The PDK used here is IHP SG13G2 with a modified .lib file: the timing, capacitance and power values were changed, while the .lef, .gds and wire RC files are unchanged. All results below are for the modified .lib, and differ from what the original PDK gives.

### src/rtl/usr_byte_packer.sv
`default_nettype none
// ============================================================================
// Module   : usr_byte_packer
// Purpose  : Captures nibbles from the universal shift register, pairs
//            consecutive nibbles into bytes (first nibble = low half) and
//            buffers the bytes in a show-ahead FIFO drained by valid/ready.
//            The nibble input cannot stall, so a byte arriving at a full
//            FIFO is dropped and recorded in a sticky overflow flag.
// Revision : 1.0 - initial release
// ----------------------------------------------------------------------------
// Optional feature macro: PACKER_PARITY_EN (adds dout_parity = ^dout)
// ----------------------------------------------------------------------------
// Ports:
//   clock       in   rising-edge clock
//   reset       in   synchronous, active-low reset
//   nib_valid   in   nib_data carries a nibble this cycle
//   nib_data    in   [3:0] nibble from the shift register
//   flush       in   emit a held low nibble as {4'h0, low}
//   clr_ovf     in   clear sticky overflow (a same-cycle drop wins)
//   dout        out  [7:0] head-of-FIFO byte, 8'h00 when empty
//   dout_valid  out  FIFO non-empty
//   dout_ready  in   consumer accepts dout this cycle
//   count       out  [$clog2(DEPTH):0] bytes stored
//   pending     out  low nibble held, waiting for the high nibble
//   overflow    out  sticky: a completed byte was dropped
//   dout_parity out  (PACKER_PARITY_EN only) XOR of dout, 0 when empty
// ============================================================================
module usr_byte_packer #(
    parameter int DEPTH = 4
) (
    input  logic                     clock,
    input  logic                     reset,
    input  logic                     nib_valid,
    input  logic [3:0]               nib_data,
    input  logic                     flush,
    input  logic                     clr_ovf,
    output logic [7:0]               dout,
    output logic                     dout_valid,
    input  logic                     dout_ready,
    output logic [$clog2(DEPTH):0]   count,
    output logic                     pending,
`ifdef PACKER_PARITY_EN
    output logic                     dout_parity,
`endif
    output logic                     overflow
);

    localparam int PTR_W = $clog2(DEPTH);
    localparam int CNT_W = PTR_W + 1;
    localparam logic [CNT_W-1:0] C_DEPTH = CNT_W'(DEPTH);

    typedef enum logic [0:0] {
        ST_IDLE = 1'b0,
        ST_HALF = 1'b1
    } state_t;

    state_t             r_state_q,  w_state_d;
    logic [3:0]         r_low_q,    w_low_d;
    logic [PTR_W-1:0]   r_wr_ptr_q, w_wr_ptr_d;
    logic [PTR_W-1:0]   r_rd_ptr_q, w_rd_ptr_d;
    logic [CNT_W-1:0]   r_count_q,  w_count_d;
    logic               r_ovf_q,    w_ovf_d;
    logic [7:0]         r_mem_q [DEPTH];

    logic               w_push_req;
    logic [7:0]         w_push_byte;
    logic               w_push_ok;
    logic               w_pop;
    logic               w_empty;
    logic               w_full;

    // ------------------------------------------------------------------
    // Packer FSM: a completing nibble always takes priority over flush.
    // ------------------------------------------------------------------
    always_comb begin
        w_state_d   = r_state_q;
        w_low_d     = r_low_q;
        w_push_req  = 1'b0;
        w_push_byte = 8'h00;
        case (r_state_q)
            ST_IDLE: begin
                if (nib_valid) begin
                    w_low_d   = nib_data;
                    w_state_d = ST_HALF;
                end
            end
            ST_HALF: begin
                if (nib_valid) begin
                    w_push_req  = 1'b1;
                    w_push_byte = {nib_data, r_low_q};
                    w_state_d   = ST_IDLE;
                end else if (flush) begin
                    w_push_req  = 1'b1;
                    w_push_byte = {4'h0, r_low_q};
                    w_state_d   = ST_IDLE;
                end
            end
            default: begin
                w_state_d = ST_IDLE;
            end
        endcase
    end

    // ------------------------------------------------------------------
    // FIFO control. A pop in the same cycle frees the slot a push into a
    // full FIFO needs, so the push is accepted in that case.
    // ------------------------------------------------------------------
    always_comb begin
        w_empty    = (r_count_q == '0);
        w_full     = (r_count_q == C_DEPTH);
        w_pop      = !w_empty && dout_ready;
        w_push_ok  = w_push_req && (!w_full || w_pop);

        w_wr_ptr_d = w_push_ok ? r_wr_ptr_q + PTR_W'(1) : r_wr_ptr_q;
        w_rd_ptr_d = w_pop     ? r_rd_ptr_q + PTR_W'(1) : r_rd_ptr_q;

        w_count_d  = r_count_q;
        case ({w_push_ok, w_pop})
            2'b10:   w_count_d = r_count_q + CNT_W'(1);
            2'b01:   w_count_d = r_count_q - CNT_W'(1);
            default: w_count_d = r_count_q;
        endcase

        // A refused push sets the flag even if clr_ovf is asserted.
        w_ovf_d = (r_ovf_q && !clr_ovf) || (w_push_req && !w_push_ok);
    end

    always_ff @(posedge clock) begin
        if (!reset) begin
            r_state_q  <= ST_IDLE;
            r_low_q    <= 4'h0;
            r_wr_ptr_q <= '0;
            r_rd_ptr_q <= '0;
            r_count_q  <= '0;
            r_ovf_q    <= 1'b0;
        end else begin
            r_state_q  <= w_state_d;
            r_low_q    <= w_low_d;
            r_wr_ptr_q <= w_wr_ptr_d;
            r_rd_ptr_q <= w_rd_ptr_d;
            r_count_q  <= w_count_d;
            r_ovf_q    <= w_ovf_d;
        end
    end

    // Storage is not reset; empty-state masking on dout keeps it clean.
    always_ff @(posedge clock) begin
        if (reset && w_push_ok) begin
            r_mem_q[r_wr_ptr_q] <= w_push_byte;
        end
    end

    // ------------------------------------------------------------------
    // Outputs (all from registered state)
    // ------------------------------------------------------------------
    assign dout       = w_empty ? 8'h00 : r_mem_q[r_rd_ptr_q];
    assign dout_valid = !w_empty;
    assign count      = r_count_q;
    assign pending    = (r_state_q == ST_HALF);
    assign overflow   = r_ovf_q;

`ifdef PACKER_PARITY_EN
    assign dout_parity = ^dout;
`endif

endmodule
`default_nettype wire

### config.mk
export PLATFORM = ihp-sg13g2
export DESIGN_NAME = usr_byte_packer
export DESIGN_NICKNAME = d
export VERILOG_FILES = /design/src/rtl/usr_byte_packer.sv
export SDC_FILE = /design/constraint.sdc
export NUM_CORES = 1
export LEC_CHECK = 0
export BUFFER_PORTS_ARGS = -buffer_cell sg13g2_buf_2
export CELL_PAD_IN_SITES_DETAIL_PLACEMENT = 1
export CELL_PAD_IN_SITES_GLOBAL_PLACEMENT = 1
export CORE_MARGIN = 24
export CORE_UTILIZATION = 30
export CTS_CLUSTER_SIZE = 4
export DETAILED_ROUTE_END_ITERATION = 7
export GPL_TIMING_DRIVEN = 0
export HOLD_SLACK_MARGIN = 0.03
export LIB_FILES = /design/modified/sg13g2_stdcell_typ_1p20V_25C.lib
export PLACE_DENSITY = 0.59
export SYNTH_ARGS = -nofsm -noshare
export SYNTH_HDL_FRONTEND = slang
export SYNTH_SLANG_ARGS = --single-unit
### constraint.sdc
create_clock -name clock -period 2.4 [get_ports clock]
set_clock_uncertainty 0.05 [all_clocks]
set_input_delay 0.36 -clock clock [delete_from_list [all_inputs] [get_ports clock]]
set_output_delay 0.36 -clock clock [all_outputs]
set_load 0.01 [all_outputs]
### ihp-sg13g2_excerpts/config.mk
# Some lines of ihp-sg13g2/config.mk
# The design's config.mk overrides what is set with ?=.
export DONT_USE_CELLS += \
sg13g2_lgcp_1 \
sg13g2_sighold \
sg13g2_slgcp_1 \
sg13g2_dfrbp_2
export IO_PLACER_V ?= Metal2
export IO_PLACER_H ?= Metal3
export CORE_MARGIN ?= 17.5
export PLACE_DENSITY ?= 0.65
export MIN_ROUTING_LAYER    ?= Metal2
export MAX_ROUTING_LAYER    ?= Metal5
### ihp-sg13g2_excerpts/tech.lef
# Some lines of ihp-sg13g2/lef/sg13g2_tech.lef
LAYER Metal1
  TYPE ROUTING ;
  DIRECTION HORIZONTAL ;
  PITCH 0.42 ;
  WIDTH 0.16 ;
END Metal1
LAYER Metal2
  TYPE ROUTING ;
  DIRECTION VERTICAL ;
  PITCH 0.48 ;
  WIDTH 0.20 ;
END Metal2
LAYER Metal3
  TYPE ROUTING ;
  DIRECTION HORIZONTAL ;
  PITCH 0.42 ;
  WIDTH 0.20 ;
END Metal3
LAYER Metal4
  TYPE ROUTING ;
  DIRECTION VERTICAL ;
  PITCH 0.48 ;
  WIDTH 0.20 ;
END Metal4
LAYER Metal5
  TYPE ROUTING ;
  DIRECTION HORIZONTAL ;
  PITCH 0.42 ;
  WIDTH 0.20 ;
END Metal5
# Some lines of ihp-sg13g2/lef/sg13g2_stdcell.lef
SITE CoreSite
  CLASS CORE ;
  SIZE 0.48 BY 3.78 ;
END CoreSite
### ihp-sg13g2_excerpts/setRC.tcl
# Some lines of ihp-sg13g2/setRC.tcl
# Resistance in kohm and capacitance in pF, per um of wire. Final timing uses extracted values instead.
set_layer_rc -layer Metal2 -resistance 2.53519E-03 -capacitance 1.69121E-04
set_layer_rc -layer Metal3 -resistance 1.54329E-03 -capacitance 1.82832E-04
set_layer_rc -layer Metal4 -resistance 6.31424E-04 -capacitance 1.66454E-04
set_layer_rc -layer Metal5 -resistance 6.84051E-04 -capacitance 8.57431E-05
set_wire_rc -signal -resistance 2.07259E-03 -capacitance 1.73072E-04
set_wire_rc -clock -resistance 2.48603E-03 -capacitance 1.44812E-04
### ihp-sg13g2_excerpts/modified/cells.lib
/* modified .lib (not the original values) */
/* Excerpt of the modified library that the flow read. Cells: for some kinds of gate, the type with
   the most total area after synthesis of run 1. Some cells of the worst setup path after layout of
   run 1 are included. Delay tables are given for some arcs of that path, cut to the rows and
   columns near its slews and loads. The other tables are samples, cut to their first index points.
   Everything else is left out. */
/* /design/modified/sg13g2_stdcell_typ_1p20V_25C.lib (modified) */
library (sg13g2_stdcell_typ_1p20V_25C) {
  delay_model : table_lookup;
  capacitive_load_unit (1,pf);
  leakage_power_unit : "1pW";
  time_unit : "1ns";
  voltage_unit : "1V";
  nom_voltage : 1.2;
  power_lut_template (POWER_7x7ds1) {
    variable_1 : input_transition_time;
    variable_2 : total_output_net_capacitance;
  }
  lu_table_template (TIMING_DELAY_7x7ds1) {
    variable_1 : input_net_transition;
    variable_2 : total_output_net_capacitance;
  }
  power_lut_template (passive_POWER_7x1ds1) {
    variable_1 : input_transition_time;
  }
  cell (sg13g2_a21oi_1) {
    area : 9.072;
    cell_leakage_power : 59.528;
    pin (Y) {
      direction : "output";
      function : "!((A1*A2)+B1)";
      max_capacitance : 0.3;
      timing () {
        related_pin : "A1";
        timing_sense : negative_unate;
        timing_type : combinational;
        cell_rise (TIMING_DELAY_7x7ds1) {
          index_1 ("0.0186, 0.0966");
          index_2 ("0.001, 0.0234");
          values ( \
            "0.0755254, 0.287712", \
            "0.116963, 0.339971" \
          );
        }
      }
    }
    pin (A1) {
      direction : "input";
      capacitance : 0.00262211;
    }
    pin (A2) {
      direction : "input";
      capacitance : 0.00265306;
    }
    pin (B1) {
      direction : "input";
      capacitance : 0.00250411;
    }
  }
  cell (sg13g2_and2_1) {
    area : 9.072;
    cell_leakage_power : 60.5484;
    pin (X) {
      direction : "output";
      function : "(A*B)";
      max_capacitance : 0.3;
      timing () {
        related_pin : "B";
        timing_sense : positive_unate;
        timing_type : combinational;
        cell_fall (TIMING_DELAY_7x7ds1) {
          index_1 ("0.0186, 0.0966");
          index_2 ("0.001, 0.0234");
          values ( \
            "0.0983117, 0.188744", \
            "0.155785, 0.248027" \
          );
        }
      }
      internal_power () {
        related_pin : "B";
        rise_power (POWER_7x7ds1) {
          index_1 ("0.0186, 0.0966, 0.174");
          index_2 ("0.001, 0.0234");
          values ( \
            "0.0074695, 0.00785422", \
            "0.00723385, 0.00757823", \
            "0.00719092, 0.00747799" \
          );
        }
      }
    }
    pin (A) {
      direction : "input";
      capacitance : 0.00261884;
    }
    pin (B) {
      direction : "input";
      capacitance : 0.0026122;
    }
  }
  cell (sg13g2_buf_2) {
    area : 9.072;
    pin (X) {
      direction : "output";
      function : "A";
      max_capacitance : 0.6;
      timing () {
        related_pin : "A";
        timing_sense : positive_unate;
        timing_type : combinational;
        cell_fall (TIMING_DELAY_7x7ds1) {
          index_1 ("0.0186, 0.0966");
          index_2 ("0.001, 0.0468");
          values ( \
            "0.109886, 0.220622", \
            "0.175192, 0.288268" \
          );
        }
      }
    }
    pin (A) {
      direction : "input";
      capacitance : 0.00311692;
    }
  }
  cell (sg13g2_buf_8) {
    area : 23.5872;
    cell_leakage_power : 519.518;
    pin (X) {
      direction : "output";
      function : "A";
      max_capacitance : 2.4;
    }
    pin (A) {
      direction : "input";
      capacitance : 0.0101933;
    }
  }
  cell (sg13g2_dfrbpq_1) {
    area : 48.9888;
    cell_leakage_power : 260.363;
    pin (Q) {
      direction : "output";
      function : "IQ";
      max_capacitance : 0.3;
    }
    pin (CLK) {
      direction : "input";
      capacitance : 0.00238192;
      internal_power () {
        rise_power (passive_POWER_7x1ds1) {
          index_1 ("0.0186, 0.0966, 0.174");
          values ( \
            "0.0110468, 0.0106605, 0.0106869" \
          );
        }
      }
    }
    pin (D) {
      direction : "input";
      capacitance : 0.00122087;
    }
    pin (RESET_B) {
      direction : "input";
      capacitance : 0.00437453;
    }
    ff (IQ,IQN) {
      clear : "RESET_B'";
      clocked_on : "CLK";
      next_state : "D";
    }
  }
  cell (sg13g2_dfrbpq_2) {
    area : 50.8032;
    pin (Q) {
      direction : "output";
      function : "IQ";
      max_capacitance : 0.6;
      timing () {
        related_pin : "CLK";
        timing_sense : non_unate;
        timing_type : rising_edge;
        cell_fall (TIMING_DELAY_7x7ds1) {
          index_1 ("0.0186, 0.0966");
          index_2 ("0.001, 0.0468, 0.078");
          values ( \
            "0.251862, 0.346045, 0.398984", \
            "0.308603, 0.402678, 0.455674" \
          );
        }
      }
    }
    pin (CLK) {
      direction : "input";
      capacitance : 0.00238999;
    }
    pin (D) {
      direction : "input";
      capacitance : 0.00122402;
    }
    pin (RESET_B) {
      direction : "input";
      capacitance : 0.00441242;
    }
    ff (IQ,IQN) {
      clear : "RESET_B'";
      clocked_on : "CLK";
      next_state : "D";
    }
  }
  cell (sg13g2_inv_1) {
    area : 5.4432;
    cell_leakage_power : 52.9227;
    pin (Y) {
      direction : "output";
      function : "!(A)";
      max_capacitance : 0.3;
      timing () {
        related_pin : "A";
        timing_sense : negative_unate;
        timing_type : combinational;
        cell_rise (TIMING_DELAY_7x7ds1) {
          index_1 ("0.0186, 0.0966");
          index_2 ("0.001, 0.0234");
          values ( \
            "0.034343, 0.141778", \
            "0.0665218, 0.212723" \
          );
        }
      }
    }
    pin (A) {
      direction : "input";
      capacitance : 0.0031542;
    }
  }
  cell (sg13g2_mux2_1) {
    area : 18.144;
    cell_leakage_power : 152.73;
    pin (X) {
      direction : "output";
      function : "(!S*A0)+(S*A1)";
      max_capacitance : 0.3;
      timing () {
        related_pin : "A0";
        timing_sense : positive_unate;
        timing_type : combinational;
        cell_rise (TIMING_DELAY_7x7ds1) {
          index_1 ("0.0186, 0.0966, 0.174");
          index_2 ("0.001, 0.0234");
          values ( \
            "0.0956479, 0.181146", \
            "0.138643, 0.224544", \
            "0.167901, 0.254883" \
          );
        }
      }
      internal_power () {
        related_pin : "S";
        rise_power (POWER_7x7ds1) {
          index_1 ("0.0186, 0.0966, 0.174");
          index_2 ("0.001, 0.0234");
          values ( \
            "0.0118906, 0.0123892", \
            "0.0117709, 0.0122442", \
            "0.01173, 0.0121106" \
          );
        }
      }
    }
    pin (A0) {
      direction : "input";
      capacitance : 0.00325324;
    }
    pin (A1) {
      direction : "input";
      capacitance : 0.00337499;
    }
    pin (S) {
      direction : "input";
      capacitance : 0.00590886;
    }
  }
  cell (sg13g2_nand2_1) {
    area : 7.2576;
    cell_leakage_power : 46.31;
    pin (Y) {
      direction : "output";
      function : "!(A*B)";
      max_capacitance : 0.3;
      timing () {
        related_pin : "A";
        timing_sense : negative_unate;
        timing_type : combinational;
        cell_rise (TIMING_DELAY_7x7ds1) {
          index_1 ("0.0186, 0.0966");
          index_2 ("0.001, 0.0234, 0.039");
          values ( \
            "0.0374847, 0.143319, 0.214658", \
            "0.0721142, 0.213696, 0.28758" \
          );
        }
      }
    }
    pin (A) {
      direction : "input";
      capacitance : 0.00294365;
    }
    pin (B) {
      direction : "input";
      capacitance : 0.00303768;
    }
  }
  cell (sg13g2_nor2_1) {
    area : 7.2576;
    cell_leakage_power : 54.7295;
    pin (Y) {
      direction : "output";
      function : "!(A+B)";
      max_capacitance : 0.3;
      timing () {
        related_pin : "A";
        timing_sense : negative_unate;
        timing_type : combinational;
        cell_rise (TIMING_DELAY_7x7ds1) {
          index_1 ("0.0186, 0.0966, 0.174");
          index_2 ("0.001, 0.0234, 0.039");
          values ( \
            "0.0578881, 0.238625, 0.36252", \
            "0.0905426, 0.281575, 0.405887", \
            "0.108286, 0.31905, 0.444948" \
          );
        }
      }
    }
    pin (A) {
      direction : "input";
      capacitance : 0.0035576;
    }
    pin (B) {
      direction : "input";
      capacitance : 0.0034153;
    }
  }
  cell (sg13g2_o21ai_1) {
    area : 9.072;
    cell_leakage_power : 86.1152;
    pin (Y) {
      direction : "output";
      function : "!((A1+A2)*B1)";
      max_capacitance : 0.3;
      timing () {
        related_pin : "A1";
        timing_sense : negative_unate;
        timing_type : combinational;
        cell_rise (TIMING_DELAY_7x7ds1) {
          index_1 ("0.0186, 0.0966, 0.174");
          index_2 ("0.001, 0.0234, 0.039");
          values ( \
            "0.102267, 0.342149, 0.506406", \
            "0.145883, 0.391729, 0.556418", \
            "0.174243, 0.43416, 0.599452" \
          );
        }
      }
    }
    pin (A1) {
      direction : "input";
      capacitance : 0.00300068;
    }
    pin (A2) {
      direction : "input";
      capacitance : 0.00297313;
    }
    pin (B1) {
      direction : "input";
      capacitance : 0.00285657;
    }
  }
  cell (sg13g2_or3_1) {
    area : 12.7008;
    cell_leakage_power : 60.9615;
    pin (X) {
      direction : "output";
      function : "(A+B+C)";
      max_capacitance : 0.3;
    }
    pin (A) {
      direction : "input";
      capacitance : 0.00264611;
    }
    pin (B) {
      direction : "input";
      capacitance : 0.00257818;
    }
    pin (C) {
      direction : "input";
      capacitance : 0.00245114;
    }
  }
  cell (sg13g2_or3_2) {
    area : 14.5152;
    pin (X) {
      direction : "output";
      function : "(A+B+C)";
      max_capacitance : 0.6;
      timing () {
        related_pin : "A";
        timing_sense : positive_unate;
        timing_type : combinational;
        cell_fall (TIMING_DELAY_7x7ds1) {
          index_1 ("0.0186, 0.0966, 0.174");
          index_2 ("0.001, 0.0468");
          values ( \
            "0.307479, 0.474398", \
            "0.357665, 0.525671", \
            "0.395063, 0.563684" \
          );
        }
      }
    }
    pin (A) {
      direction : "input";
      capacitance : 0.0026374;
    }
    pin (B) {
      direction : "input";
      capacitance : 0.00257197;
    }
    pin (C) {
      direction : "input";
      capacitance : 0.00244464;
    }
  }
  cell (sg13g2_tiehi) {
    area : 7.2576;
    cell_leakage_power : 31.3557;
    pin (L_HI) {
      direction : "output";
      function : "1";
    }
  }
  cell (sg13g2_xnor2_1) {
    area : 14.5152;
    cell_leakage_power : 126.599;
    pin (Y) {
      direction : "output";
      function : "!(A^B)";
      max_capacitance : 0.3;
      timing () {
        related_pin : "A";
        timing_sense : non_unate;
        timing_type : combinational;
        cell_rise (TIMING_DELAY_7x7ds1) {
          index_1 ("0.0186, 0.0966");
          index_2 ("0.001, 0.0234, 0.039");
          values ( \
            "0.0609236, 0.208785, 0.309509", \
            "0.0917703, 0.244813, 0.345944" \
          );
        }
      }
    }
    pin (A) {
      direction : "input";
      capacitance : 0.00500339;
    }
    pin (B) {
      direction : "input";
      capacitance : 0.0045286;
    }
  }
}
The following results are with the modified .lib, not the original.
Yosys cells after proc, flatten, opt, wreduce, memory -nomap -nowiden:

Memories as Yosys holds them, arrays and structs flattened. A register that Yosys moved wholly into a read port is not among the register bits.
Cells that the tools add are included.

* reduce and logical (&&, ||, !) cells: 14
* bitwise gates (word level): 1
* shifts and indexed selects: 0
* add/subtract/negate cells: 4
* order comparisons: 0
* mux-type cells: 16
* $mul: 0
* eq/ne operators: 3
* div/mod/pow operators: 0

Operator list (count)
* 8-bit two-way mux: 3
* 1-bit two-way mux: 8
* 3-bit case mux with 2 select lines: 1
* 1-bit logical AND: 5
* 2-bit by 1-bit adder with 2-bit output, second input constant: 2
* 1-bit logical NOT: 4
* 2-bit two-way mux: 2
* 4-bit two-way mux: 1
* 3-bit by 1-bit adder with 3-bit output, second input constant: 1
* 3-bit equality test, second input constant: 1
* 3-bit logical NOT: 1
* 3-bit by 1-bit subtractor with 3-bit output, second input constant: 1
* 2-bit by 1-bit equality test with 1-bit output, second input constant: 1
* 2-bit equality test, second input constant: 1
* 1-bit logical OR: 2
* 1-bit case mux with 2 select lines: 1
* 2-bit AND reduction: 1
* 2-bit nonzero test: 1
* 1-bit NOT: 1

* RAM bits: 32
* bits in latches: 0
* output and inout port bits: 14
* input bits: 10
* bits in registers: 13
* memories: 1
* logic and storage cells: 45
* bits in read-only memories: 0

Memories
* r_mem_q: words 4, width 8, rd ports 1, clocked after memory_dff 1, wr ports 1, line 63 `logic [7:0] r_mem_q [DEPTH];`

Longest topological paths before layout:

Gate-level depths: netlist of run 1.

* word-level depth: 8
* mapped depth: 5
* mapped depth without buffers: 4

Worst setup path after synthesis of run 1:

Ideal clock, no wire load.

* kind: register to register
* start: reg r_count_q[1], in the netlist count[1]
* end: mem r_mem_q[1][0]
* stages on the path, launching flop included: 6
* required time: 2162 ps
* buffers on the path: 1
* setup slack: 662 ps
* period minus slack after synthesis: 1738 ps
* library setup time: 188 ps
* arrival: 1499 ps
* cell sequence: dfrbpq_1 -> nor2_1 -> a21oi_2 -> and4_1 -> buf_8 -> mux2_1

* word-level cells in the longest chain between the ends: 8
* elaborated cells on any way between the ends: 10
* classes of those cells: eq/ne: 1; mux: 2; reduce/logical: 7

RTL lines
* start, declared: line 61 `logic [CNT_W-1:0] r_count_q, w_count_d;`
* start signal, assigned: line 141 `r_count_q <= w_count_d;`
* 3-bit logical NOT: line 109 `w_empty = (r_count_q == '0);`
* 1-bit logical NOT: line 111 `w_pop = !w_empty && dout_ready;`
* 1-bit logical AND: line 111
* 1-bit logical OR (*): line 112 `w_push_ok = w_push_req && (!w_full || w_pop);`
* 1-bit logical AND (*): line 112
* 1-bit logical AND (*): line 148 `if (reset && w_push_ok) begin`
* 1-bit two-way mux (*): line 148
* 1-bit two-way mux (implied by the code) (*): line 149 `r_mem_q[r_wr_ptr_q] <= w_push_byte;`
* end, declared: line 63

Mark *: on every way between the ends. The rest lies on a longest branch, timed or not.

Worst setup path in the final report of run 1:

* start: reg r_count_q[0], in the netlist count[0]
* end: out dout[2]

* word-level cells in the longest chain between the ends: 2

RTL lines
* 3-bit logical NOT: line 109
* 8-bit two-way mux: line 156 `assign dout = w_empty ? 8'h00 : r_mem_q[r_rd_ptr_q];`
* end, declared: line 37 `output logic [7:0] dout,`

No other way between the ends.

The excerpt's cells in the synthesized netlist of run 1:

Cells by type
* dfrbpq_1: count 47, area of all instances 2302.5 µm²
* mux2_1: count 32, area of all instances 580.6 µm²
* and2_1: count 16, area of all instances 145.2 µm²
* nand2_1: count 11, area of all instances 79.8 µm²
* a21oi_1: count 8, area of all instances 72.6 µm²
* nor2_1: count 9, area of all instances 65.3 µm²
* buf_8: count 2, area of all instances 47.2 µm²
* buf_2: count 5, area of all instances 45.4 µm²
* xnor2_1: count 3, area of all instances 43.5 µm²
* o21ai_1: count 3, area of all instances 27.2 µm²
* or3_1: count 2, area of all instances 25.4 µm²
* inv_1: count 3, area of all instances 16.3 µm²
* tiehi: count 1, area of all instances 7.3 µm²
* other types (15): count 37, area of all instances 606.0 µm²
* total: count 179, area of all instances 4064.3 µm²

Worst setup path after layout of run 1, arc by arc:

With extracted wires. A load is pins plus wire; the timer also models wire resistance, so a delay can differ from the table's value at that load.

* kind: register to output
* clock arrival at the launching flip-flop: 0.4723 ns

Arcs
* dfrbpq_2: arc CLK to Q, edge in and out rise to fall, input wire delay 0.0000 ns, input transition 0.0898 ns, load capacitance 0.0194 pF, cell delay 0.3412 ns, arrival at the output 0.8136 ns
* buf_8: arc A to X, edge in and out fall to fall, input wire delay 0.0003 ns, input transition 0.0639 ns, load capacitance 0.0323 pF, cell delay 0.1723 ns, arrival at the output 0.9861 ns
* or3_2: arc A to X, edge in and out fall to fall, input wire delay 0.0004 ns, input transition 0.0509 ns, load capacitance 0.0245 pF, cell delay 0.4137 ns, arrival at the output 1.4002 ns
* buf_8: arc A to X, edge in and out fall to fall, input wire delay 0.0005 ns, input transition 0.1378 ns, load capacitance 0.0441 pF, cell delay 0.2319 ns, arrival at the output 1.6326 ns
* and2_1: arc B to X, edge in and out fall to fall, input wire delay 0.0011 ns, input transition 0.0629 ns, load capacitance 0.0041 pF, cell delay 0.1437 ns, arrival at the output 1.7774 ns
* buf_2: arc A to X, edge in and out fall to fall, input wire delay 0.0000 ns, input transition 0.0397 ns, load capacitance 0.0136 pF, cell delay 0.1581 ns, arrival at the output 1.9356 ns

* arrival: 1.9359 ns
* required time: 1.9900 ns
* setup slack: 0.0541 ns

The following results are with the modified .lib, not the original.
==> impl_metrics.tcl, run 1 <==
set metrics [dict create \
    max_slew_margin_pct 78.0 \
    drive_above_1_share_pct 18.1 \
    min_period_ns 2.35 \
    worstSetupStartpointType "flop" \
    timing.rr.end "r_mem_q[1][7]" \
    boundaryPins 24 \
    row_count 30 \
    netSwitchingFraction_pct 14.0 \
    die_height_um 164 \
    ir_drop_mv 3.06 \
    hold_start "reset" \
    rrSetupSlack_ns 0.25 \
    ys_seq_elements 47 \
    r2r_start "count[1]" \
    drv_slew 0 \
    max_stage_delay_ns 0.41 \
    synth.distinct_cells 28 \
    clk_pin_slew_ns 0.09 \
    finalHoldViolCount 0 \
    hold_slack_ns 0.132 \
    yosysSeqAreaShare_pct 56.7 \
    grt.total_usage_pct 3.84 \
    rsz0062_at_grt "true" \
    tns_ns 0 \
    synth.yosys.warnings 1 \
    drv_fanout 0 \
    area_growth_pct 20.7 \
    vias_per_cell 5.20 \
    synth.area.top_cells "dfrbpq_1 57%, mux2_1 14%, mux4_1 7.5%" \
    period_share_pct 97.7 \
    hpwlAfterDp_mm 5.14 \
    instances_no_fill 271 \
    die_area_um2 27000 \
    pwr-share-clk_pct 22.2 \
    fmax_ghz 0.426 \
    syn_inst 179 \
    grt_max_degree 9 \
    p_leak_nw 283 \
    antenna_found_initial 0 \
    final_nets 282 \
    cts_tree "done" \
    portBuffers 23 \
    core_um2 13200 \
    grt_pass1_vias 1606 \
    yosys.area.top_type "dfrbpq_1" \
    critPathKind "flop to primary output" \
    dpl.cell_count 257 \
    h-tree-depth 3 \
    initial_core_util_pct 30.9 \
    path_cells "buf_8, or3_2, buf_8, and2_1, buf_2" \
    hold_path_class "input port to flop" \
    endpoint_kind "primary output" \
    combPwrFrac_pct 7.4 \
    required_ns 1.99 \
    synth_top_area_share_pct 56.7 \
    cp_top_family "buffers and inverters" \
    worstPathArrival_ns 1.94 \
    cp_max_fo 8 \
    multi_input_area_um2 1630 \
    drt_pass1_iterations 3 \
    drv_cap 0 \
    cts-root-buf "buf_4" \
    finalSetupViolations 0 \
    num_antenna_cells 0 \
    crit_slowest_cell "or3_2" \
    cts_hold_buf 0 \
    worst-path-buf-inv 3 \
    gp_congestion 0.461 \
    avgSynthCellArea_um2 22.7 \
    final.fill_count 906 \
    die_x_um 164 \
    drc 0 \
    drt-initial-drc-count 37 \
    clk_latency_ns 0.47 \
    taps 0 \
    routed_wl_mm 7.01 \
    cts.sinks 47 \
    seqCellArea_um2 2310 \
    tightest_slew_ns 0.552 \
    antenna_left 0 \
    p_switching_mw 0.220 \
    numCtsBuffers 9 \
    finish.utilization_pct 37.2 \
    routedWlPerCell_um 25.9 \
    outcome "finished, final reports clean" \
    cp.depth 5 \
    num_vias 1410 \
    grt_pass1_wl_mm 11.0 \
    clk_path_buf_depth 2 \
    hold_depth 2 \
    powerDensity_nw_per_um2 319 \
    sequentialPowerShare_pct 70.4 \
    grt_remaining_overflow 0 \
    critPathMostFrequentCell "buf_8" \
    mappedNetlistArea_um2 4060 \
    p_int_mw 1.35 \
    r2r_cells 7 \
]
-- power groups by stage --
| stage | clock network [mW] | registers [mW] | logic, mW |
|---|---|---|---|
| 5_1_grt | 0.392 | 1.10 | 0.127 |
| 3_5_place_dp | 0 | 1.13 | 0.110 |
| 2_1_floorplan | 0 | 1.13 | 0.0814 |
| 6_report | 0.348 | 1.10 | 0.115 |
| 4_1_cts | 0.362 | 1.10 | 0.114 |
| 3_3_place_gp | 0 | 1.13 | 0.105 |
-- through the flow --
| stage | cell area [um2] | worst slack, ns | power, mW |
|---|---|---|---|
| final | 4910 | 0.0541 | 1.57 |
| after global routing | 4910 | -0.132 | 1.62 |
| after CTS | 4860 | 0.00650 | 1.58 |
| after detailed placement | 4670 | -0.350 | 1.24 |
| after global placement | 4610 | 0.354 | 1.24 |
| after floorplan | 4400 | 0.662 | 1.21 |
-- synthesized netlist by cell type --
master	count
buf_4	1
nand2_1	11
buf_2	5
a21oi_1	8
nor2b_2	1
dfrbpq_1	47
nor2b_1	2
nand3b_1	1
nand3_1	6
nand2b_1	6
a21oi_2	1
mux2_1	32
a21o_1	1
nand4_1	1
and4_1	2
xor2_1	1
buf_1	1
or3_1	2
tiehi	1
buf_8	2
and2_1	16
nor3_1	4
mux4_1	8
xnor2_1	3
or2_1	1
nor2_1	9
o21ai_1	3
inv_1	3
-- how the worst max path moves through the flow --
| stage | startpoint | endpoint |
|---|---|---|
| floorplan | count[1] | r_mem_q[1][0] |
| global placement | nib_valid | count[1] |
| detailed placement | count[1] | r_wr_ptr_q[1] |
| CTS | count[0] | dout[0] |
| global route | count[0] | dout[1] |
| finish | count[0] | dout[2] |
-- logic make-up after synthesis --
group | after synthesis | share of synthesized area, %
other | 1 | 0.179
xor gates and xnor gates | 4 | 1.43
DFF | 47 | 56.7
and+or+nand+nor | 62 | 13.6
buffers and inverters | 12 | 3.21
muxes | 40 | 21.8
AOI/OAI and AO/OA | 13 | 3.13
-- sequential cells by signal (all words and copies together), names as in the netlist, named ones only --
signal,flops
overflow,1
pending,1
r_rd_ptr_q,2
r_low_q,4
count,3
r_wr_ptr_q,2
r_mem_q,32
-- worst register-to-register path, stage delays in order (launching register included) --
cell and delay (ns):
dfrbpq_2 0.35, buf_8 0.18, nor2_1 0.10, a21oi_2 0.23, and4_1 0.38, buf_8 0.19
buf_4 0.26, mux2_1 0.24
-- routing by layer --
metal	share of wire [%]	vias to the layer above	wire length [um]	track usage (%)
Metal1	-	813	-	-
Metal2	56	597	3930	9.72
Metal3	44	0	3080	6.06
Metal4	0	0	0	0
Metal5	0	-	0	0
-- timing repair --
| item | in CTS | in global routing |
|---|---|---|
| setup buffers | 1 | 4 |
| setup endpoints to repair | 19 | 15 |
| hold endpoints to repair | 0 | 0 |
| gates cloned | 0 | 0 |
| gates resized for setup | 11 | 2 |
| pin swaps | 1 | 4 |
-- final cells by class --
cell class | count | share of cell area, %
Sequential cell | 47 | 47.0
Clock buffer | 10 | 2.81
Timing Repair Buffer | 37 | 7.62
Buffer | 8 | 2.14
Tie cell | 47 | 6.95
Multi-Input combinational cell | 119 | 33.1
Inverter | 3 | 0.333
-- placed cells by master, fill, tap and decap left out, types with 3 or more instances in the layout --
cell type  count
tiehi         47
dfrbpq_1      45
mux2_1        32
buf_2         27
and2_1        16
buf_4         12
buf_1         11
nand2_1       11
nor2_1         9
mux4_1         8
a21oi_1        8
nand3_1        6
nand2b_1       6
buf_8          5
nor3_1         4
o21ai_1        3
inv_1          3
xnor2_1        3
No activity file was read; power rests on OpenSTA's default activity.
==> run 2: changes to the inputs <==
==> constraint.sdc (replaced) <==
create_clock -name clock -period 2.5 [get_ports clock]
set_clock_uncertainty 0.05 [all_clocks]
set_input_delay 0.375 -clock clock [delete_from_list [all_inputs] [get_ports clock]]
set_output_delay 0.375 -clock clock [all_outputs]
set_load 0.01 [all_outputs]
The following results are with the modified .lib, not the original.
==> run 2 against run 1 <==
Via count increased by 1.9%. Combinational power about the same. Highest routed layer unchanged. Count of clock-buffer cells in the layout unchanged. Final area increased by 0.15%. Non-clock buffer count increased by 1. Global-route usage about the same. Critical endpoint is now dout[0]. Power decreased by 3.9%. Wire length increased by 2.0%. Sequential cell count unchanged. Largest cell class unchanged. First-iteration DRC count increased by 11%. Worst setup slack improved by 0.096 ns.
==> impl_metrics.tcl, run 2 (synthesized netlist as in run 1, its figures left out) <==
set metrics [dict create \
    p_switching_mw 0.213 \
    worstPathArrival_ns 1.92 \
    drt_pass1_iterations 3 \
    tns_ns 0 \
    initial_core_util_pct 30.9 \
    crit_slowest_cell "or3_2" \
    outcome "finished, final reports clean" \
    row_count 30 \
    dr_wl_metal4_um 0 \
    grt_pass1_wl_mm 11.0 \
    grt_pass1_vias 1602 \
    maxUsedRoutingLayer "Metal3" \
    design_area_um2 4910 \
    finish.utilization_pct 37.3 \
    netSwitchingFraction_pct 14.1 \
    die_height_um 164 \
    fmax_ghz 0.426 \
    seqCellArea_um2 2310 \
    drv_slew 0 \
    routedWlPerCell_um 26.3 \
    layout_common_cells "47 x tiehi, 45 x dfrbpq_1, 32 x mux2_1" \
    drc 0 \
    num_antenna_cells 0 \
    die_area_um2 27000 \
    drive_above_1_share_pct 18.0 \
    clk_latency_ns 0.47 \
    r2r_cells 7 \
    max_slew_margin_pct 81.4 \
    boundaryPins 24 \
    cts_tree "done" \
    drt-initial-drc-count 41 \
    vias_per_cell 5.28 \
    min_period_ns 2.35 \
    h-tree-depth 3 \
    drv_cap 0 \
    required_ns 2.08 \
    routed_wl_mm 7.15 \
    hold_slack_ns 0.138 \
    num_vias 1437 \
    path_cells "buf_8, or3_2, buf_8, and2_1, buf_2" \
    die_x_um 164 \
    hold_path_class "input port to flop" \
    wl_metal3_mm 3.12 \
    taps 0 \
    cp.depth 5 \
    period_share_pct 94.0 \
    p_leak_nw 283 \
    worst-path-buf-inv 3 \
    tightest_slew_ns 0.466 \
    antenna_left 0 \
    largest_register_ffs 32 \
    rsz0062_at_grt "true" \
    cp_max_fo 8 \
    endpoint_kind "primary output" \
    powerDensity_nw_per_um2 307 \
    top_register "r_mem_q" \
    clk_path_buf_depth 2 \
    critPathKind "flop to primary output" \
    drv_fanout 0 \
    cts-root-buf "buf_4" \
    core_um2 13200 \
    ir_drop_mv 2.93 \
    grt_max_degree 9 \
    worstSetupStartpointType "flop" \
    pwr-share-clk_pct 22.2 \
    metal2_length_mm 4.03 \
    p_int_mw 1.29 \
    sequentialPowerShare_pct 70.4 \
    multi_input_area_um2 1630 \
    cp_top_family "buffers and inverters" \
    hold_depth 2 \
    place_area_um2 4670 \
    gp_congestion 0.461 \
    clk_pin_slew_ns 0.09 \
    portBuffers 23 \
    final.fill_count 909 \
    hpwlAfterDp_mm 5.14 \
    final_nets 283 \
    cts.sinks 47 \
    max_stage_delay_ns 0.41 \
    antenna_found_initial 0 \
    combPwrFrac_pct 7.4 \
    power.total_mw 1.51 \
    finalHoldViolCount 0 \
    area_growth_pct 20.9 \
    mostFrequentLayoutCell "tiehi" \
    finalSetupViolations 0 \
    numCtsBuffers 9 \
    grt_remaining_overflow 0 \
    grt.total_usage_pct 3.83 \
    critPathMostFrequentCell "buf_8" \
]
run 2: cell types whose count changed in the layout (fill, tap and decap cells not counted), sizes merged:
cell	previous run	this run
buf	55	56
run 2: cell type report:
| class | instances | share of cell area [%] |
|---|---|---|
| plain buffers | 7 | 2.10 |
| clock buffers | 10 | 2.81 |
| inverters | 3 | 0.332 |
| multi-input cells | 119 | 33.1 |
| flip-flops and latches | 47 | 46.9 |
| tie cells | 47 | 6.94 |
| repair buffers | 39 | 7.79 |
run 2: power by group through the flow:
stage / logic, mW / registers, mW / clock network [mW]
6_report: 0.112 / 1.06 / 0.335
5_1_grt: 0.123 / 1.06 / 0.377
4_1_cts: 0.110 / 1.06 / 0.348
3_5_place_dp: 0.106 / 1.09 / 0
3_3_place_gp: 0.100 / 1.09 / 0
2_1_floorplan: 0.0781 / 1.08 / 0
run 2: per-layer routing:
layer   global-route usage, %  vias up
Metal1                      -      814
Metal2                   9.67      623
Metal3                   6.06        0
Metal4                      0        0
Metal5                      0        -
run 2: path summary, 6_finish.rpt:
kind | from | slack [ns] | endpoint
worst max-delay path | count[0] | 0.15 | dout[0]
worst min-delay path | reset | 0.14 | flop
worst max register to register | count[1] | 0.25 | r_wr_ptr_q[1]
worst min register to register | r_mem_q[3][7] | 0.44 | r_mem_q[3][7]
run 2: metrics by stage:
step	worst slack, ns	std cells
after detailed placement	-0.250	257
after CTS	0.0246	267
final	0.150	272
after floorplan	0.762	225
after global routing	-0.0362	272
after global placement	0.439	248
run 2: repair_timing:
action | in CTS | in global routing
resized for setup | 8 | 6
hold buffers | 0 | 0
endpoints found under the setup margin | 18 | 16
hold endpoints to repair | 0 | 0
pin swaps | 1 | 1
setup buffers | 1 | 6
==> run 3: changes to the inputs <==
--- a/config.mk
+++ b/config.mk
@@ -5,7 +5,9 @@
 export SDC_FILE = /design/constraint.sdc
 export NUM_CORES = 1
 export LEC_CHECK = 0
+export ABC_AREA = 1
 export BUFFER_PORTS_ARGS = -buffer_cell sg13g2_buf_2
+export CAP_MARGIN = 20
 export CELL_PAD_IN_SITES_DETAIL_PLACEMENT = 1
 export CELL_PAD_IN_SITES_GLOBAL_PLACEMENT = 1
 export CORE_MARGIN = 24
@@ -15,7 +17,7 @@
 export GPL_TIMING_DRIVEN = 0
 export HOLD_SLACK_MARGIN = 0.03
 export LIB_FILES = /design/modified/sg13g2_stdcell_typ_1p20V_25C.lib
-export PLACE_DENSITY = 0.59
+export PLACE_DENSITY = 0.61
 export SYNTH_ARGS = -nofsm -noshare
 export SYNTH_HDL_FRONTEND = slang
 export SYNTH_SLANG_ARGS = --single-unit
The following results are with the modified .lib, not the original.
==> run 3 against run 2 <==
Cell count grew 33%. Sequential power grew 5%. Die area grew 4.5%. Wire length grew 20%. Global-route usage grew 0.49 points. Synthesized area grew 6.4%. Critical path depth grew 1. Utilization grew 0.33 points. Sequential share of layout area shrank 3.2 points. Sequential cell count is the same. Power grew 16%. Critical path type unchanged. Largest power group unchanged. Highest routed layer is now Metal4.
==> impl_metrics.tcl, run 3 <==
set metrics [dict create \
    h-tree-depth 3 \
    endpoint_kind "primary output" \
    ys_top_cells_by_count "47 x dfrbpq_1, 47 x nor2_1, 42 x inv_1" \
    tns_ns 0 \
    use_metal3_pct 7.24 \
    die_height_um 168 \
    grt.busiest_layer "Metal2" \
    rrSetupSlack_ns 0.21 \
    num_antenna_cells 0 \
    portBuffers 23 \
    syn_inst 270 \
    rsz0062_at_grt "true" \
    r2r_start "count[1]" \
    metal2_usage_pct 10.4 \
    max_slew_margin_pct 83.9 \
    row_count 31 \
    numCtsBuffers 9 \
    seqCellArea_um2 2310 \
    routed_wl_mm 8.57 \
    die_area_um2 28200 \
    synth.area.top_cells "dfrbpq_1 53%, nor2_1 7.9%, a21oi_2 5.4%" \
    grt_use_metal4_pct 0 \
    synth.distinct_cells 24 \
    num_vias 1897 \
    die_x_um 168 \
    timing.rr.end "r_mem_q[2][7]" \
    finalHoldViolCount 0 \
    mostFrequentLayoutCell "tiehi" \
    period_share_pct 97.0 \
    synth_ff_type "dfrbpq_1" \
    hold_path_end "r_low_q[2]" \
    multi_input_area_um2 1670 \
    synth_top_area_share_pct 53.2 \
    mappedNetlistArea_um2 4330 \
    clk_path_buf_depth 2 \
    hpwlAfterDp_mm 6.74 \
    hold_depth 3 \
    min_period_ns 2.43 \
    drt_pass1_iterations 4 \
    required_ns 2.08 \
    layout_common_cells "47 x tiehi, 45 x nor2_1, 42 x dfrbpq_1" \
    drive_above_1_share_pct 23.7 \
    fin_ws_ns 0.0741 \
    drv_fanout 0 \
    area_growth_pct 22.3 \
    cts.sinks 47 \
    finish.utilization_pct 37.6 \
    cts_hold_buf 0 \
    tightest_slew_ns 0.403 \
    top_register "r_mem_q" \
    initial_core_util_pct 30.8 \
    critPathKind "flop to primary output" \
    r2r_cells 10 \
    hold_start "nib_data[2]" \
    fmax_ghz 0.412 \
    antenna_left 0 \
    clk_latency_ns 0.48 \
    final.fill_count 1021 \
    drc 0 \
    gp_congestion 0.485 \
    routedWlPerCell_um 23.6 \
    finalSetupViolations 0 \
    largest_register_ffs 32 \
    hold_path_class "input port to flop" \
    avgSynthCellArea_um2 16.0 \
    synth.yosys.warnings 1 \
    grt_pass1_vias 2081 \
    worstSetupStartpointType "flop" \
    core_um2 14100 \
    antenna_found_initial 0 \
    yosysSeqAreaShare_pct 53.2 \
    taps 0 \
    grt.total_usage_pct 4.32 \
    final_nets 374 \
    ys_seq_elements 47 \
    clk_pin_slew_ns 0.09 \
    boundaryPins 24 \
    grt_max_degree 9 \
    powerDensity_nw_per_um2 330 \
    worstPathArrival_ns 2.00 \
    drv_slew 0 \
    vias_per_cell 5.23 \
    ir_drop_mv 3.29 \
    drv_cap 0 \
    outcome "finished, final reports clean" \
    dp_slack_ns -0.364 \
    p_leak_nw 298 \
    cts-root-buf "buf_4" \
    cp_max_fo 8 \
    cts_tree "done" \
    yosys.area.top_type "dfrbpq_1" \
    grt_remaining_overflow 0 \
    drt-initial-drc-count 67 \
    grt_pass1_wl_mm 13.6 \
]
[run 3: logic make-up after synthesis]
logic type / share of synthesized area, %
simple gates: 19.3
compound gates: 15.2
buf+inv: 8.43
flops: 53.2
mux: 3.36
xor+xnor: 0.336
other cells: 0.168
[run 3: worst max-delay path by stage]
stage | to | start
after floorplan | r_mem_q[0][7] | pending
after global placement | r_mem_q[3][6] | nib_valid
after detailed placement | r_mem_q[2][7] | nib_valid
after CTS | dout[7] | flop
after global routing | dout[7] | flop
final | dout[7] | flop
[run 3: worst max-delay path: stages (launching register included)]
cell and delay (ns):
dfrbpq_2 0.36, buf_8 0.19, buf_16 0.15, o21ai_1 0.20
a22oi_1 0.27, nor2_2 0.14, buf_2 0.20
[run 3: power breakdown]
group / internal [mW] / switching, mW
Combinational: 0.148 / 0.153
Clock: 0.178 / 0.158
Sequential: 1.08 / 0.0236
Total: 1.41 / 0.334
[run 3: final cells by class]
type / instances / share of cell area [%]
buffer: 10 / 3.67
sequential: 47 / 43.7
tie: 47 / 6.45
inverter: 42 / 4.42
multi-input combinational: 170 / 31.5
timing repair buffer: 37 / 7.68
clock buffer: 10 / 2.61
[run 3: what timing repair did]
item	in CTS	in global routing
hold endpoints to repair	0	0
setup buffers	3	4
gates resized for setup	18	16
endpoints found under the setup margin	30	29
pin swaps	1	14
[run 3: through the flow]
step / hold slack [ns] / total power [mW] / instances / area [um2]
2_1_floorplan: 0.385 / 1.29 / 316 / 4660
3_3_place_gp: 0.400 / 1.38 / 339 / 4870
3_5_place_dp: 0.402 / 1.40 / 346 / 4920
4_1_cts: 0.143 / 1.75 / 359 / 5170
5_1_grt: 0.128 / 1.84 / 363 / 5290
6_report: 0.156 / 1.74 / 363 / 5290
[run 3: metal layers]
metal / vias up / part of all wire, % / routed length [um]
Metal1: 1058 / - / -
Metal3: 6 / 45 / 3890
Metal4: 0 / 0.41 / 35
Metal2: 833 / 54 / 4650
Metal5: - / 0 / 0
